==> src/rtl/crc_serial_tx.sv <==
// Serial CRC link transmitter: frames a parallel word as start bit, data MSB first,
// then the CRC remainder MSB first, on a single registered line.
`timescale 1ns/1ps

module crc_serial_tx #(
    parameter int                DATA_W = 8,
    parameter int                CRC_W  = 4,
    parameter logic [CRC_W-1:0]  POLY   = 4'b0011
) (
    input  logic              CLK,
    input  logic              CLR,
    input  logic              LOAD,
    input  logic [DATA_W-1:0] DIN,
    output logic              SDO,
    output logic              BUSY,
    output logic              DONE,
    output logic [CRC_W-1:0]  CRC_OUT
);

    localparam int MAX_W = (DATA_W > CRC_W) ? DATA_W : CRC_W;
    localparam int CNT_W = (MAX_W > 1) ? $clog2(MAX_W) : 1;
    localparam logic [CNT_W-1:0] DATA_LAST = CNT_W'(DATA_W - 1);
    localparam logic [CNT_W-1:0] CRC_LAST  = CNT_W'(CRC_W - 1);

    typedef enum logic [1:0] {IDLE, START, DATA, CRC} state_t;

    state_t              state_q, state_d;
    logic [CNT_W-1:0]    cnt_q, cnt_d;
    logic [DATA_W-1:0]   shift_q, shift_d;
    logic [CRC_W-1:0]    crc_q, crc_d;
    logic [CRC_W-1:0]    tail_q, tail_d;
    logic [CRC_W-1:0]    crc_out_q, crc_out_d;
    logic                sdo_q, sdo_d;
    logic                busy_q, busy_d;
    logic                done_q, done_d;
    logic                present_data;
    logic                present_crc;
    logic                fb;

    always_ff @(posedge CLK or negedge CLR) begin
        if (!CLR) begin
            state_q   <= IDLE;
            cnt_q     <= '0;
            shift_q   <= '0;
            crc_q     <= '0;
            tail_q    <= '0;
            crc_out_q <= '0;
            sdo_q     <= 1'b0;
            busy_q    <= 1'b0;
            done_q    <= 1'b0;
        end else begin
            state_q   <= state_d;
            cnt_q     <= cnt_d;
            shift_q   <= shift_d;
            crc_q     <= crc_d;
            tail_q    <= tail_d;
            crc_out_q <= crc_out_d;
            sdo_q     <= sdo_d;
            busy_q    <= busy_d;
            done_q    <= done_d;
        end
    end

    // The counter indexes the bit currently on the line within DATA or CRC.
    always_comb begin
        state_d = state_q;
        cnt_d   = cnt_q;
        case (state_q)
            IDLE: begin
                if (LOAD) begin
                    state_d = START;
                    cnt_d   = '0;
                end
            end
            START: begin
                state_d = DATA;
                cnt_d   = '0;
            end
            DATA: begin
                if (cnt_q == DATA_LAST) begin
                    state_d = CRC;
                    cnt_d   = '0;
                end else begin
                    cnt_d = cnt_q + CNT_W'(1);
                end
            end
            CRC: begin
                if (cnt_q == CRC_LAST) begin
                    state_d = IDLE;
                    cnt_d   = '0;
                end else begin
                    cnt_d = cnt_q + CNT_W'(1);
                end
            end
            default: begin
                state_d = IDLE;
                cnt_d   = '0;
            end
        endcase
    end

    // Register inputs are chosen from the transition so every output lands on the edge.
    always_comb begin
        shift_d      = shift_q;
        crc_d        = crc_q;
        tail_d       = tail_q;
        crc_out_d    = crc_out_q;
        sdo_d        = 1'b0;
        busy_d       = (state_d != IDLE);
        done_d       = (state_d == CRC) && (cnt_d == CRC_LAST);
        present_data = (state_q == START) || ((state_q == DATA) && (state_d == DATA));
        present_crc  = (state_d == CRC);
        fb           = shift_q[DATA_W-1] ^ crc_q[CRC_W-1];

        if ((state_q == IDLE) && (state_d == START)) begin
            shift_d = DIN;
            crc_d   = '0;
            tail_d  = '0;
            sdo_d   = 1'b1;
        end

        if (present_data) begin
            sdo_d   = shift_q[DATA_W-1];
            shift_d = {shift_q[DATA_W-2:0], 1'b0};
            crc_d   = {crc_q[CRC_W-2:0], 1'b0} ^ (fb ? POLY : '0);
        end

        // Tail collects the remainder as it leaves so the full value survives the shift-out.
        if (present_crc) begin
            sdo_d  = crc_q[CRC_W-1];
            crc_d  = {crc_q[CRC_W-2:0], 1'b0};
            tail_d = {tail_q[CRC_W-2:0], crc_q[CRC_W-1]};
        end

        if (done_d) begin
            crc_out_d = tail_d;
        end
    end

    assign SDO     = sdo_q;
    assign BUSY    = busy_q;
    assign DONE    = done_q;
    assign CRC_OUT = crc_out_q;

endmodule

==> config.mk <==
export PLATFORM = asap7
export DESIGN_NAME = crc_serial_tx
export DESIGN_NICKNAME = d
export VERILOG_FILES = /design/src/rtl/crc_serial_tx.sv
export SDC_FILE = /design/constraint.sdc
export NUM_CORES = 1
export LEC_CHECK = 0
export ABC_CLOCK_PERIOD_IN_PS = 300
export BUFFER_PORTS_ARGS = -buffer_cell BUFx2_ASAP7_75t_R
export CORE_MARGIN = 1
export CORE_UTILIZATION = 60
export CORNER = BC
export CTS_CLUSTER_DIAMETER = 40
export CTS_CLUSTER_SIZE = 14
export DETAILED_ROUTE_END_ITERATION = 10
export GPL_TIMING_DRIVEN = 0
export PLACE_DENSITY = 0.83
export SYNTH_ARGS = -nofsm -noshare
export SYNTH_HDL_FRONTEND = slang
export SYNTH_SLANG_ARGS = --single-unit
==> constraint.sdc <==
# times in ps, capacitances in fF
create_clock -name CLK -period 300 [get_ports CLK]
set_input_delay 60 -clock CLK [delete_from_list [all_inputs] [get_ports CLK]]
set_output_delay 60 -clock CLK [all_outputs]
set_load 2 [all_outputs]
==> results of run 1 <==
[kinds of logic (layout without fill, tap and decap cells)]
family | Yosys count | count (layout) | share of synthesized area [%]
other | 1 | 28 | 0.207
buffers and inverters | 23 | 44 | 6.70
AO/OA/AOI/OAI | 45 | 45 | 26.0
AND/OR/NAND/NOR | 34 | 34 | 15.2
XOR/XNOR | 2 | 2 | 1.59
flip-flops | 28 | 28 | 50.3
[metal layers]
metal | part of all wire, % | GRT usage, % | wire (um)
M6 | 0 | 0 | 0
M3 | 49 | 13.6 | 158
M2 | 39 | 16.0 | 126
M4 | 8.1 | 1.93 | 26
M7 | 0 | 0 | 0
M5 | 2.8 | 2.00 | 9
[worst reg2reg max path, stage delays in order, from the launching register on]
cell and delay (ps):
DFFASRHQNx1 47, BUFx6f 18, NOR2x2 17, AOI211x1 51, NOR2x2 36, AO22x2 22
[state kept, by name, indices dropped and copies added, names as in the netlist]
| name | cells |
|---|---|
| crc_q | 4 |
| SDO | 1 |
| shift_q | 8 |
| state_q | 2 |
| BUSY | 1 |
| CRC_OUT | 4 |
| DONE | 1 |
| cnt_q | 3 |
| tail_q | 4 |
[final timing paths]
kind	start	end	slack (ps)	cells after the start
max in group asynchronous	CLR	state_q[1]$_DFF_PN0_	246	1
min in group CLK	DIN[0]	shift_q[0]$_DFFE_PN0P_	32	2
hold reg to reg	crc_q[1]$_DFFE_PN0P_	crc_q[2]$_DFFE_PN0P_	40	1
setup reg to reg	cnt_q[1]$_DFF_PN0_	shift_q[0]$_DFFE_PN0P_	97	5
setup / recovery	cnt_q[1]$_DFF_PN0_	shift_q[0]$_DFFE_PN0P_	97	5
hold / removal	CLR	DONE$_DFF_PN0_	29	1
[synthesized netlist by cell type, types with 3 or more instances]
cell type / number / area (um^2)
BUFx2: 3 / 0.219
INVx1: 16 / 0.700
OAI22x1: 4 / 0.583
OA221x2: 3 / 0.700
AOI21x1: 11 / 1.28
OR2x2: 4 / 0.350
DFFASRHQNx1: 28 / 10.6
NAND2x1: 16 / 1.40
OA21x2: 20 / 2.04
[power by group]
part	total, W	leakage, nW	switching (W)	internal [W]
Clock	0.0000696	0.283	0.0000408	0.0000288
Sequential	0.000287	3.29	0.0000489	0.000238
Combinational	0.000412	7.75	0.000206	0.000206
Total	0.000768	11.3	0.000295	0.000473
[cell usage in the layout, fill, tap and decap left out]
| cell | n |
|---|---|
| OR2x2 | 4 |
| BUFx2 | 23 |
| OAI21x1 | 2 |
| OR4x1 | 1 |
| DFFASRHQNx1 | 28 |
| OA221x2 | 3 |
| OA21x2 | 20 |
| XOR2x2 | 1 |
| TIEHIx1 | 28 |
| AOI211x1 | 1 |
| AO22x2 | 1 |
| OAI22x1 | 4 |
| AO32x1 | 1 |
| NOR2x1 | 2 |
| XNOR2x1 | 1 |
| BUFx6f | 2 |
| OR5x1 | 2 |
| OR3x2 | 1 |
| AO21x1 | 1 |
| NAND2x1 | 16 |
| OA211x2 | 1 |
| INVx1 | 16 |
| OR4x2 | 1 |
| AND3x1 | 2 |
| BUFx8 | 1 |
| NOR2x2 | 2 |
| BUFx3 | 1 |
| AOI21x1 | 11 |
| AND2x2 | 1 |
| BUFx4f | 1 |
| OR3x1 | 2 |
[metrics by stage]
stage / instances / area, um^2 / hold WS [ps]
after floorplan: 160 / 22.3 / 39.1
after global placement: 219 / 24.7 / 40.3
after detailed placement: 219 / 24.7 / 40.5
after CTS: 223 / 25.1 / 32.0
after global routing: 223 / 25.1 / 30.1
final: 223 / 25.1 / 28.6
[cell type report]
cell class	count	area [um^2]	share of cell area, %
tap	42	1.22	4.87
clock buffer	4	0.394	1.57
tie	28	1.22	4.87
timing repair buffer	17	1.24	4.93
inverter	16	0.700	2.78
sequential	28	10.6	42.2
buffer	7	0.714	2.84
multi-input combinational	81	9.03	35.9
==> summary.txt, run 1 <==
Worst setup path
  • Longest individual stage delay on the worst path: ~50 ps
  • Number of buffer and inverter stages on the critical path: 1
  • Data arrival, critical path: between 200 and 250 ps
  • Sort of element at the end of the critical path: register
  • Category of cells accounting for the largest share of critical-path delay: compound AO/OA/AOI/OAI gates
  • Crit path max-delay cell type: AOI211x1
  • Kind of start point of the critical path: register
  • Required arrival time at the worst endpoint: 326 ps
  • List of cells traversed by the critical path: BUFx6f -> NOR2x2 -> AOI211x1 -> NOR2x2 -> AO22x2
  • Cell mode on critical path: NOR2x2
  • Critical path peak fanout: 9
  • Crit path kind: register to register

Power and ir drop
  • Power per standard cell area: a little over 30000 nW/um^2
  • Peak ir drop on the vdd network: between 15 and 20 mV
  • Lkg Pwr: approximately 11 nW
  • Total power draw: 0.000768 W

Route
  • DRT antenna net count: 0
  • DRC marker count from the first detailed-route iteration: 24
  • First-pass DRT Iterations: 2
  • Vias per Instance: approximately 6.1
  • Wirelength, routed: roughly 320 um
  • Count of vias placed by the detailed router: roughly 1400
  • Number of DRC violations after detailed routing: 0
  • WL/cell: approximately 1.4 um

Final layout
  • Final #Nets: approximately 190
  • End-of-flow core utilization: between 70 and 80%
  • Proportion of layout cells with a drive suffix above 1: a little over a third
  • Antenna cell count: 0
  • Layout filler cell count: between 150 and 200
  • Synthesis-to-finish area growth: 19.1%

CTS
  • CTS hold repair buffers: 0
  • CTS buffer count: 3
  • CTS tree: done
  • Post-CTS Setup Repair Bufs: 0
  • Count of clock tree sinks: 28
  • Clock Root Buffer: BUFx2
  • Clock transition at the registers of the reported paths: around 33 ps
  • Count of H-tree levels built during CTS: 1
  • Worst-Skew Late Latency: 37 ps
  • Clock Tree Buf Depth: 2
  • Quantity of gates resized following cts: 0

STA
  • Final count of negative-setup-slack endpoints: 0
  • Post-route setup slack: 96.7 ps
  • Rel. slew slack: a little under three quarters
  • Fmax: roughly 4.9 GHz
  • Share of the clock period used by the worst path: 67.8%
  • Worst Skew: roughly 3.2 ps
  • Transition time at the pin with the least slew margin: around 92 ps
  • RSZ-0062 raised after global routing: false
  • Post-Route Setup TNS: 0 ps
  • Slew Viols, Final: 0
  • Number of hold-slack violations in the final timing report: 0
  • Final min period: 203 ps

Floorplanning
  • Number of rows created at floorplan: 21
  • Y dimension of the die: 7.93 um
  • Chip width: 7.93 um
  • # IOs: 18
  • Standard cell core area: about 33 um^2
  • Starting utilization of the core area: ~63%
  • Die area: roughly 63 um^2

Logic synthesis
  • Netlist cell types: 30
  • Number of register bits inferred by synthesis: 28
  • Cell area after synthesis: about 21 um^2
  • Warnings from Yosys: 1
  • Prevailing post-synth register cell: DFFASRHQNx1
  • Post-synth ARST share: 100%
  • Post-Synthesis Cells: approximately 130
  • Sequential area share after synthesis: between 50% and 60%
  • Post-Synthesis Mean Instance Area: ~0.16 um^2

Global routing
  • Maximum number of pins on one net before global-route repair: 29
  • Final global-route overflow total: 0
  • GR Util All Layers: under 10%
  • Vias in the first global route: 1235
  • Global-route wire length before repair: around 550 um

Placed design
  • Number of port buffers: 17
  • HPWL after DPL: ~240 um
  • Final GP Congestion: 0.495
  • Dpl ws: between 100 and 150 ps

Run status
  • Run status: completed

Hold path
  • Classification of the worst-slack hold path: primary input to asynchronous set/reset pin

Flow run
  • Max-Cap Viols: 0
(Power assumes the default switching activity.)
==> run 2: changes to the inputs <==
==> config.mk (replaced) <==
export PLATFORM = asap7
export DESIGN_NAME = crc_serial_tx
export DESIGN_NICKNAME = d
export VERILOG_FILES = /design/src/rtl/crc_serial_tx.sv
export SDC_FILE = /design/constraint.sdc
export NUM_CORES = 1
export LEC_CHECK = 0
export ABC_AREA = 1
export ABC_CLOCK_PERIOD_IN_PS = 210
export BUFFER_PORTS_ARGS = -buffer_cell BUFx2_ASAP7_75t_R
export CORE_MARGIN = 1
export CORE_UTILIZATION = 59
export CORNER = BC
export CTS_CLUSTER_DIAMETER = 40
export CTS_CLUSTER_SIZE = 14
export DETAILED_ROUTE_END_ITERATION = 10
export GPL_TIMING_DRIVEN = 0
export PLACE_DENSITY = 0.81
export SYNTH_ARGS = -nofsm -noshare
export SYNTH_HDL_FRONTEND = slang
export SYNTH_SLANG_ARGS = --single-unit
==> constraint.sdc (replaced) <==
# times in ps, capacitances in fF
create_clock -name CLK -period 210 [get_ports CLK]
set_input_delay 42 -clock CLK [delete_from_list [all_inputs] [get_ports CLK]]
set_output_delay 42 -clock CLK [all_outputs]
set_load 2 [all_outputs]
==> run 2 against run 1 <==
Wire length up 6.9%. Combinational power up 68%. Critical path type unchanged. Synthesized area up 13%.
==> summary.txt, run 2 <==
Worst setup path
  • Data arrival, critical path: 225 ps (-4 ps)
  • Kind of start point of the critical path: register
  • Longest individual stage delay on the worst path: 47 ps (-2 ps)
  • List of cells traversed by the critical path: BUFx6f -> INVx2 -> OAI21x1 -> AOI21x1 -> NOR2x1 -> NAND2x1 -> OAI21x1 -> NAND2x1
  • Required arrival time at the worst endpoint: 234 ps (-91 ps)
  • Category of cells accounting for the largest share of critical-path delay: simple AND/OR/NAND/NOR gates
  • Sort of element at the end of the critical path: register
  • Crit path kind: register to register
  • Number of buffer and inverter stages on the critical path: 2 (+1)
  • Crit path max-delay cell type: DFFASRHQNx1
  • Critical path peak fanout: 7 (-2)

STA
  • RSZ-0062 raised after global routing: false
  • Post-Route Setup TNS: 0 ps (unchanged)
  • Worst Skew: 3.80 ps (+0.637 ps)
  • Number of hold-slack violations in the final timing report: 0 (unchanged)
  • Worst hold slack: 12.0 ps (-16.7 ps)
  • Share of the clock period used by the worst path: 95.3% (+28 points)
  • Transition time at the pin with the least slew margin: 90.6 ps (-1.89 ps)
  • Fmax: 5.00 GHz (+1.6%)
  • Final min period: 200 ps (-3.17 ps)
  • Final count of negative-setup-slack endpoints: 0 (unchanged)
  • Rel. slew slack: 71.7% (+0.59 points)
  • Slew Viols, Final: 0 (unchanged)

Logic synthesis
  • Post-Synthesis Mean Instance Area: 0.138 um^2 (-13%)
  • Largest cells by area after synthesis: DFFASRHQNx1 44%, NAND2x1 11%, NOR2x1 8.4%
  • Netlist cell types: 22 (-27%)
  • Sequential area share after synthesis: 44.4% (-5.9 points)
  • Number of register bits inferred by synthesis: 28 (unchanged)
  • Post-Synthesis Cells: 174 (+31%)
  • Prevailing post-synth register cell: DFFASRHQNx1
  • Library cell occupying the most area in the post-synthesis netlist: DFFASRHQNx1
  • Warnings from Yosys: 1 (unchanged)
  • Top-area cell type share of the netlist area: 44.4% (-5.9 points)
  • Cell area after synthesis: 23.9 um^2 (+13%)
  • Commonest cells post-synth: 30 x INVx1, 30 x NAND2x1, 28 x DFFASRHQNx1
  • Post-synth ARST share: 100% (unchanged)

Route
  • Wirelength, routed: 343 um (+6.9%)
  • WL/cell: 1.26 um (-12%)
  • DRC marker count from the first detailed-route iteration: 53 (+120%)
  • Number of DRC violations after detailed routing: 0 (unchanged)
  • DRT antenna net count: 0 (unchanged)
  • First-pass DRT Iterations: 2 (unchanged)
  • Vias per Instance: 5.37 (-12%)
  • Count of vias placed by the detailed router: 1461 (+7.3%)

Power and ir drop
  • Peak ir drop on the vdd network: 10.6 mV (-39%)
  • Total power draw: 0.00113 W (+47%)
  • Lkg Pwr: 13.2 nW (+16%)
  • Power per standard cell area: 39800 nW/um^2 (+30%)

Final layout
  • Number of cells in the finished layout apart from fillers: 272 (+22%)
  • Largest register by flop count: shift_q
  • Final #Nets: 238 (+23%)
  • Leading cell types in the layout, fill and taps excluded: 30 x INVx1, 30 x NAND2x1, 28 x DFFASRHQNx1, 28 x TIEHIx1, 23 x NOR2x1
  • Flip-flop count of the largest register, all copies and words added: 8 (unchanged)
  • Antenna cell count: 0 (unchanged)
  • End-of-flow core utilization: 72.5% (-2.9 points)
  • Proportion of layout cells with a drive suffix above 1: 23.9% (-11 points)
  • Synthesis-to-finish area growth: 18.8%

Flow run
  • Max-Cap Viols: 0 (unchanged)

Floorplanning
  • Chip width: 8.37 um (+5.5%)
  • Number of rows created at floorplan: 23 (+9.5%)
  • Y dimension of the die: 8.37 um (+5.5%)
  • Starting utilization of the core area: 61.0% (-2.2 points)
  • Standard cell core area: 39.2 um^2 (+18%)
  • # IOs: 18 (unchanged)
  • Die area: 70.0 um^2 (+11%)

CTS
  • Clock Root Buffer: BUFx2
  • Quantity of gates resized following cts: 0 (unchanged)
  • Clock Tree Buf Depth: 2 (unchanged)
  • CTS buffer count: 3 (unchanged)
  • Count of H-tree levels built during CTS: 1 (unchanged)
  • CTS hold repair buffers: 0 (unchanged)
  • Worst-Skew Late Latency: 37 ps (about the same)
  • Clock transition at the registers of the reported paths: 34 ps (about the same)
  • Post-CTS Setup Repair Bufs: 0 (unchanged)
  • CTS tree: done
  • Count of clock tree sinks: 28 (unchanged)

Global routing
  • GR Util All Layers: 6.75% (-0.092 points)
  • Final global-route overflow total: 0 (unchanged)
  • Vias in the first global route: 1400 (+13%)
  • Global-route wire length before repair: 597 um (+7.8%)
  • Maximum number of pins on one net before global-route repair: 29 (unchanged)

Hold path
  • Classification of the worst-slack hold path: primary input to asynchronous set/reset pin

Run status
  • Run status: completed

Placed design
  • HPWL after DPL: 280 um (+19%)
  • Number of instances in the placed design: 264 (+21%)
  • Number of port buffers: 17 (unchanged)
  • Final GP Congestion: 0.482 (-2.7%)
==> run 2: cell types whose count changed after synthesis, sizes merged, moves of 9 or more <==
cell / change
OA21: -18
OAI21: +13
NAND2: +17
INV: +19
NOR2: +21
AND2: +9
NAND3: +9
==> run 2: per-stage QoR <==
stage          setup WS (ps)  instance area (um^2)
2_1_floorplan           19.8                  25.1
3_3_place_gp            10.2                  27.7
3_5_place_dp            6.74                  27.7
4_1_cts                 1.05                  28.1
5_1_grt                 2.56                  28.4
6_report                9.89                  28.4
==> run 2: logic make-up after synthesis <==
| logic type | Yosys count | share of synthesized area, % |
|---|---|---|
| compound gates | 25 | 12.3 |
| xor+xnor | 1 | 0.670 |
| buf+inv | 40 | 9.32 |
| flops | 28 | 44.4 |
| other cells | 1 | 0.183 |
| simple gates | 79 | 33.2 |
==> run 2: cell type report <==
| type | instances | area (um^2) |
|---|---|---|
| Tap cell | 46 | 1.34 |
| Timing Repair Buffer | 21 | 1.59 |
| Buffer | 5 | 0.612 |
| Clock buffer | 4 | 0.394 |
| Fill cell | 224 | 10.8 |
| Sequential cell | 28 | 10.6 |
| Tie cell | 28 | 1.22 |
| Multi-Input combinational cell | 105 | 11.0 |
| Inverter | 35 | 1.62 |
==> run 2: power by group <==
group | leakage, nW | internal, W | switching (W)
registers | 3.10 | 0.000289 | 0.0000527
logic | 9.81 | 0.000248 | 0.000442
clock network | 0.283 | 0.0000411 | 0.0000584
total | 13.2 | 0.000578 | 0.000553
==> run 2: metal layers <==
layer | track usage, % | vias up | share of wire [%] | wire [um]
M7 | 0 | - | 0 | 0
M2 | 14.8 | 796 | 35 | 121
M4 | 2.00 | 14 | 7.3 | 25
M3 | 14.0 | 56 | 53 | 182
M5 | 2.35 | 0 | 3.8 | 13
M1 | - | 595 | - | -
M6 | 0 | 0 | 0 | 0
==> run 2: worst paths after layout <==
path	startpoint	to	slack, ps	depth (start not counted)
worst max register to register	state_q[1]$_DFF_PN0_	CRC_OUT[0]$_DFFE_PN0P_	10	8
max in group asynchronous	CLR	tail_q[3]$_DFF_PN0_	174	1
worst max-delay path	state_q[1]$_DFF_PN0_	CRC_OUT[0]$_DFFE_PN0P_	10	8
worst min register to register	crc_q[1]$_DFFE_PN0P_	crc_q[1]$_DFFE_PN0P_	41	1
min in group CLK	DIN[0]	shift_q[0]$_DFFE_PN0P_	24	3
worst min-delay path	CLR	CRC_OUT[0]$_DFFE_PN0P_	12	1
==> run 2: worst register-to-register path, stage delays in order (launching register included) <==
cell and delay [ps]:
DFFASRHQNx1 47, BUFx6f 19, INVx2 12, OAI21x1 12, AOI21x1 11, NOR2x1 26, NAND2x1 34, OAI21x1 14
NAND2x1 12
==> run 3: changes to the inputs <==
--- a/config.mk
+++ b/config.mk
@@ -9,13 +9,13 @@
 export ABC_CLOCK_PERIOD_IN_PS = 210
 export BUFFER_PORTS_ARGS = -buffer_cell BUFx2_ASAP7_75t_R
 export CORE_MARGIN = 1
-export CORE_UTILIZATION = 59
+export CORE_UTILIZATION = 45
 export CORNER = BC
 export CTS_CLUSTER_DIAMETER = 40
 export CTS_CLUSTER_SIZE = 14
 export DETAILED_ROUTE_END_ITERATION = 10
 export GPL_TIMING_DRIVEN = 0
-export PLACE_DENSITY = 0.81
+export PLACE_DENSITY = 0.65
 export SYNTH_ARGS = -nofsm -noshare
 export SYNTH_HDL_FRONTEND = slang
 export SYNTH_SLANG_ARGS = --single-unit
==> run 3 against run 2 <==
Non-clock buffer count decreased by 2. Count of clock-buffer cells in the layout stayed put. Register-to-register slack about the same. Die area increased by 23%. Sequential power is essentially flat. Core utilization shrank 16 points. First-iteration DRC count fell by 96%. Flip-flop and latch count unchanged. Sequential share of layout area is 0.076 points lower. Critical path type unchanged. Critical endpoint is now shift_q[5]$_DFFE_PN0P_. Highest routed layer unchanged.
==> summary.txt, run 3 (synthesized netlist as in run 2, its figures left out) <==
STA
  • Worst hold slack: 11.3 ps (-0.696 ps)
  • Transition time at the pin with the least slew margin: 95.1 ps (+4.51 ps)
  • Final min period: 201 ps (+1.02 ps)
  • Share of the clock period used by the worst path: 95.8% (+0.48 points)
  • Number of hold-slack violations in the final timing report: 0 (unchanged)
  • Slew Viols, Final: 0 (unchanged)
  • Rel. slew slack: 70.3% (-1.4 points)
  • RSZ-0062 raised after global routing: false
  • Final count of negative-setup-slack endpoints: 0 (unchanged)
  • Fmax: 4.97 GHz (-0.51%)
  • Post-Route Setup TNS: 0 ps (unchanged)
  • Worst Skew: 4.86 ps (+1.06 ps)

Floorplanning
  • Number of rows created at floorplan: 26 (+13%)
  • Starting utilization of the core area: 47.1% (-14 points)
  • Chip width: 9.29 um (+11%)
  • Standard cell core area: 50.8 um^2 (+29%)
  • Die area: 86.3 um^2 (+23%)
  • Y dimension of the die: 9.29 um (+11%)
  • # IOs: 18 (unchanged)

Worst setup path
  • Required arrival time at the worst endpoint: 236 ps (about the same)
  • Critical path peak fanout: 8 (+1)
  • Data arrival, critical path: 227 ps (+2 ps)
  • Cell depth of the worst flop-to-flop path: 7 (-1)
  • Kind of start point of the critical path: register
  • Crit path kind: register to register
  • Sort of element at the end of the critical path: register

CTS
  • CTS buffer count: 3 (unchanged)
  • Count of clock tree sinks: 28 (unchanged)
  • CTS hold repair buffers: 0 (unchanged)
  • Clock transition at the registers of the reported paths: 32 ps (-2 ps)
  • CTS tree: done
  • Worst-Skew Late Latency: 39 ps (about the same)
  • Count of H-tree levels built during CTS: 1 (unchanged)
  • Clock Root Buffer: BUFx2
  • Clock Tree Buf Depth: 2 (unchanged)

Placed design
  • Number of port buffers: 17 (unchanged)
  • HPWL after DPL: 285 um (+1.8%)
  • Final GP Congestion: 0.516 (+7.2%)

Route
  • Wirelength, routed: 363 um (+5.8%)
  • DRT antenna net count: 0 (unchanged)
  • DRC marker count from the first detailed-route iteration: 2 (-96%)
  • Count of vias placed by the detailed router: 1476 (+1.0%)
  • WL/cell: 1.32 um (+4.3%)
  • Number of DRC violations after detailed routing: 0 (unchanged)
  • First-pass DRT Iterations: 2 (unchanged)
  • Vias per Instance: 5.35 (-0.44%)

Flow run
  • Max-Cap Viols: 0 (unchanged)

Final layout
  • Flip-flop count of the largest register, all copies and words added: 8 (unchanged)
  • Antenna cell count: 0 (unchanged)
  • Largest register by flop count: shift_q
  • Leading cell types in the layout, fill and taps excluded: 30 x INVx1, 29 x NAND2x1, 28 x DFFASRHQNx1, 28 x TIEHIx1, 23 x NOR2x1
  • Synthesis-to-finish area growth: 19.1%
  • Final #Nets: 236 (-0.84%)
  • Most common cell after layout, fill and taps aside: INVx1
  • Proportion of layout cells with a drive suffix above 1: 23.7% (-0.23 points)

Power and ir drop
  • Total power draw: 0.00113 W (-0.37%)
  • Peak ir drop on the vdd network: 6.81 mV (-36%)
  • Lkg Pwr: 13.1 nW (-0.81%)
  • Power per standard cell area: 39600 nW/um^2 (-0.57%)

Run status
  • Run status: completed

Global routing
  • GR Util All Layers: 5.67% (-1.1 points)
  • Maximum number of pins on one net before global-route repair: 29 (unchanged)
  • Global-route wire length before repair: 630 um (+5.5%)
  • Vias in the first global route: 1466 (+4.7%)
  • Final global-route overflow total: 0 (unchanged)

Hold path
  • Classification of the worst-slack hold path: primary input to asynchronous set/reset pin
==> run 3: cell count changes in the layout (fill, tap and decap cells not counted) <==
| cell | previous run | this run |
|---|---|---|
| BUFx3 | 6 | 4 |
| NAND2x1 | 30 | 29 |
| NAND2x2 | 3 | 4 |
==> run 3: metal layers <==
metal | routed length [um] | vias to the layer above | track usage [%]
M3 | 191 | 49 | 12.2
M4 | 20 | 14 | 1.64
M2 | 135 | 822 | 11.5
M5 | 15 | 0 | 2.20
M6 | 0 | 0 | 0
M1 | - | 591 | -
M7 | 0 | - | 0
==> run 3: worst max-delay path, stage by stage, from the launching register on <==
cell         delay, ps
DFFASRHQNx1         65
OAI21x1             38
NAND2x2             20
INVx3               11
OA21x2              18
BUFx6f              15
NAND2x1              8
NAND2x1              8
==> run 3: final cells by class <==
cell class	instances	area [um^2]
inverters	35	1.62
repair buffers	19	1.41
well taps	52	1.52
tie cells	28	1.22
fillers	263	22.3
flip-flops and latches	28	10.6
multi-input cells	105	11.1
clock buffers	4	0.394
plain buffers	5	0.612
==> run 3: through the flow <==
| stage | utilization, % | worst slack (ps) | instances | cell area, um^2 |
|---|---|---|---|---|
| 6_report | 56.1 | 8.87 | 276 | 28.5 |
| 5_1_grt | 56.1 | 2.87 | 276 | 28.5 |
| 4_1_cts | 55.6 | 0.901 | 274 | 28.3 |
| 3_5_place_dp | 54.9 | 6.45 | 270 | 27.9 |
| 3_3_place_gp | 54.9 | 8.61 | 270 | 27.9 |
| 2_1_floorplan | - | 19.8 | 201 | 25.1 |
==> run 3: what timing repair did <==
item	CTS	global route
setup endpoints to repair	0	12
gates resized for setup	0	1
setup buffers	0	2
==> run 3: final timing paths <==
| check | start | end | slack [ps] |
|---|---|---|---|
| worst max-delay path | cnt_q[0]$_DFF_PN0_ | shift_q[5]$_DFFE_PN0P_ | 9 |
| worst min-delay path | CLR | CRC_OUT[0]$_DFFE_PN0P_ | 11 |
| worst max register to register | cnt_q[0]$_DFF_PN0_ | shift_q[5]$_DFFE_PN0P_ | 9 |
| worst min register to register | crc_q[1]$_DFFE_PN0P_ | crc_q[1]$_DFFE_PN0P_ | 41 |
| max in group asynchronous | CLR | cnt_q[2]$_DFF_PN0_ | 174 |
| min in group CLK | DIN[0] | shift_q[0]$_DFFE_PN0P_ | 24 |
==> run 3: where the power goes <==
part | internal (W) | total (W) | switching [W] | leakage [nW]
clock network | 0.0000412 | 0.000100 | 0.0000593 | 0.283
logic | 0.000240 | 0.000686 | 0.000445 | 9.70
registers | 0.000289 | 0.000341 | 0.0000524 | 3.10
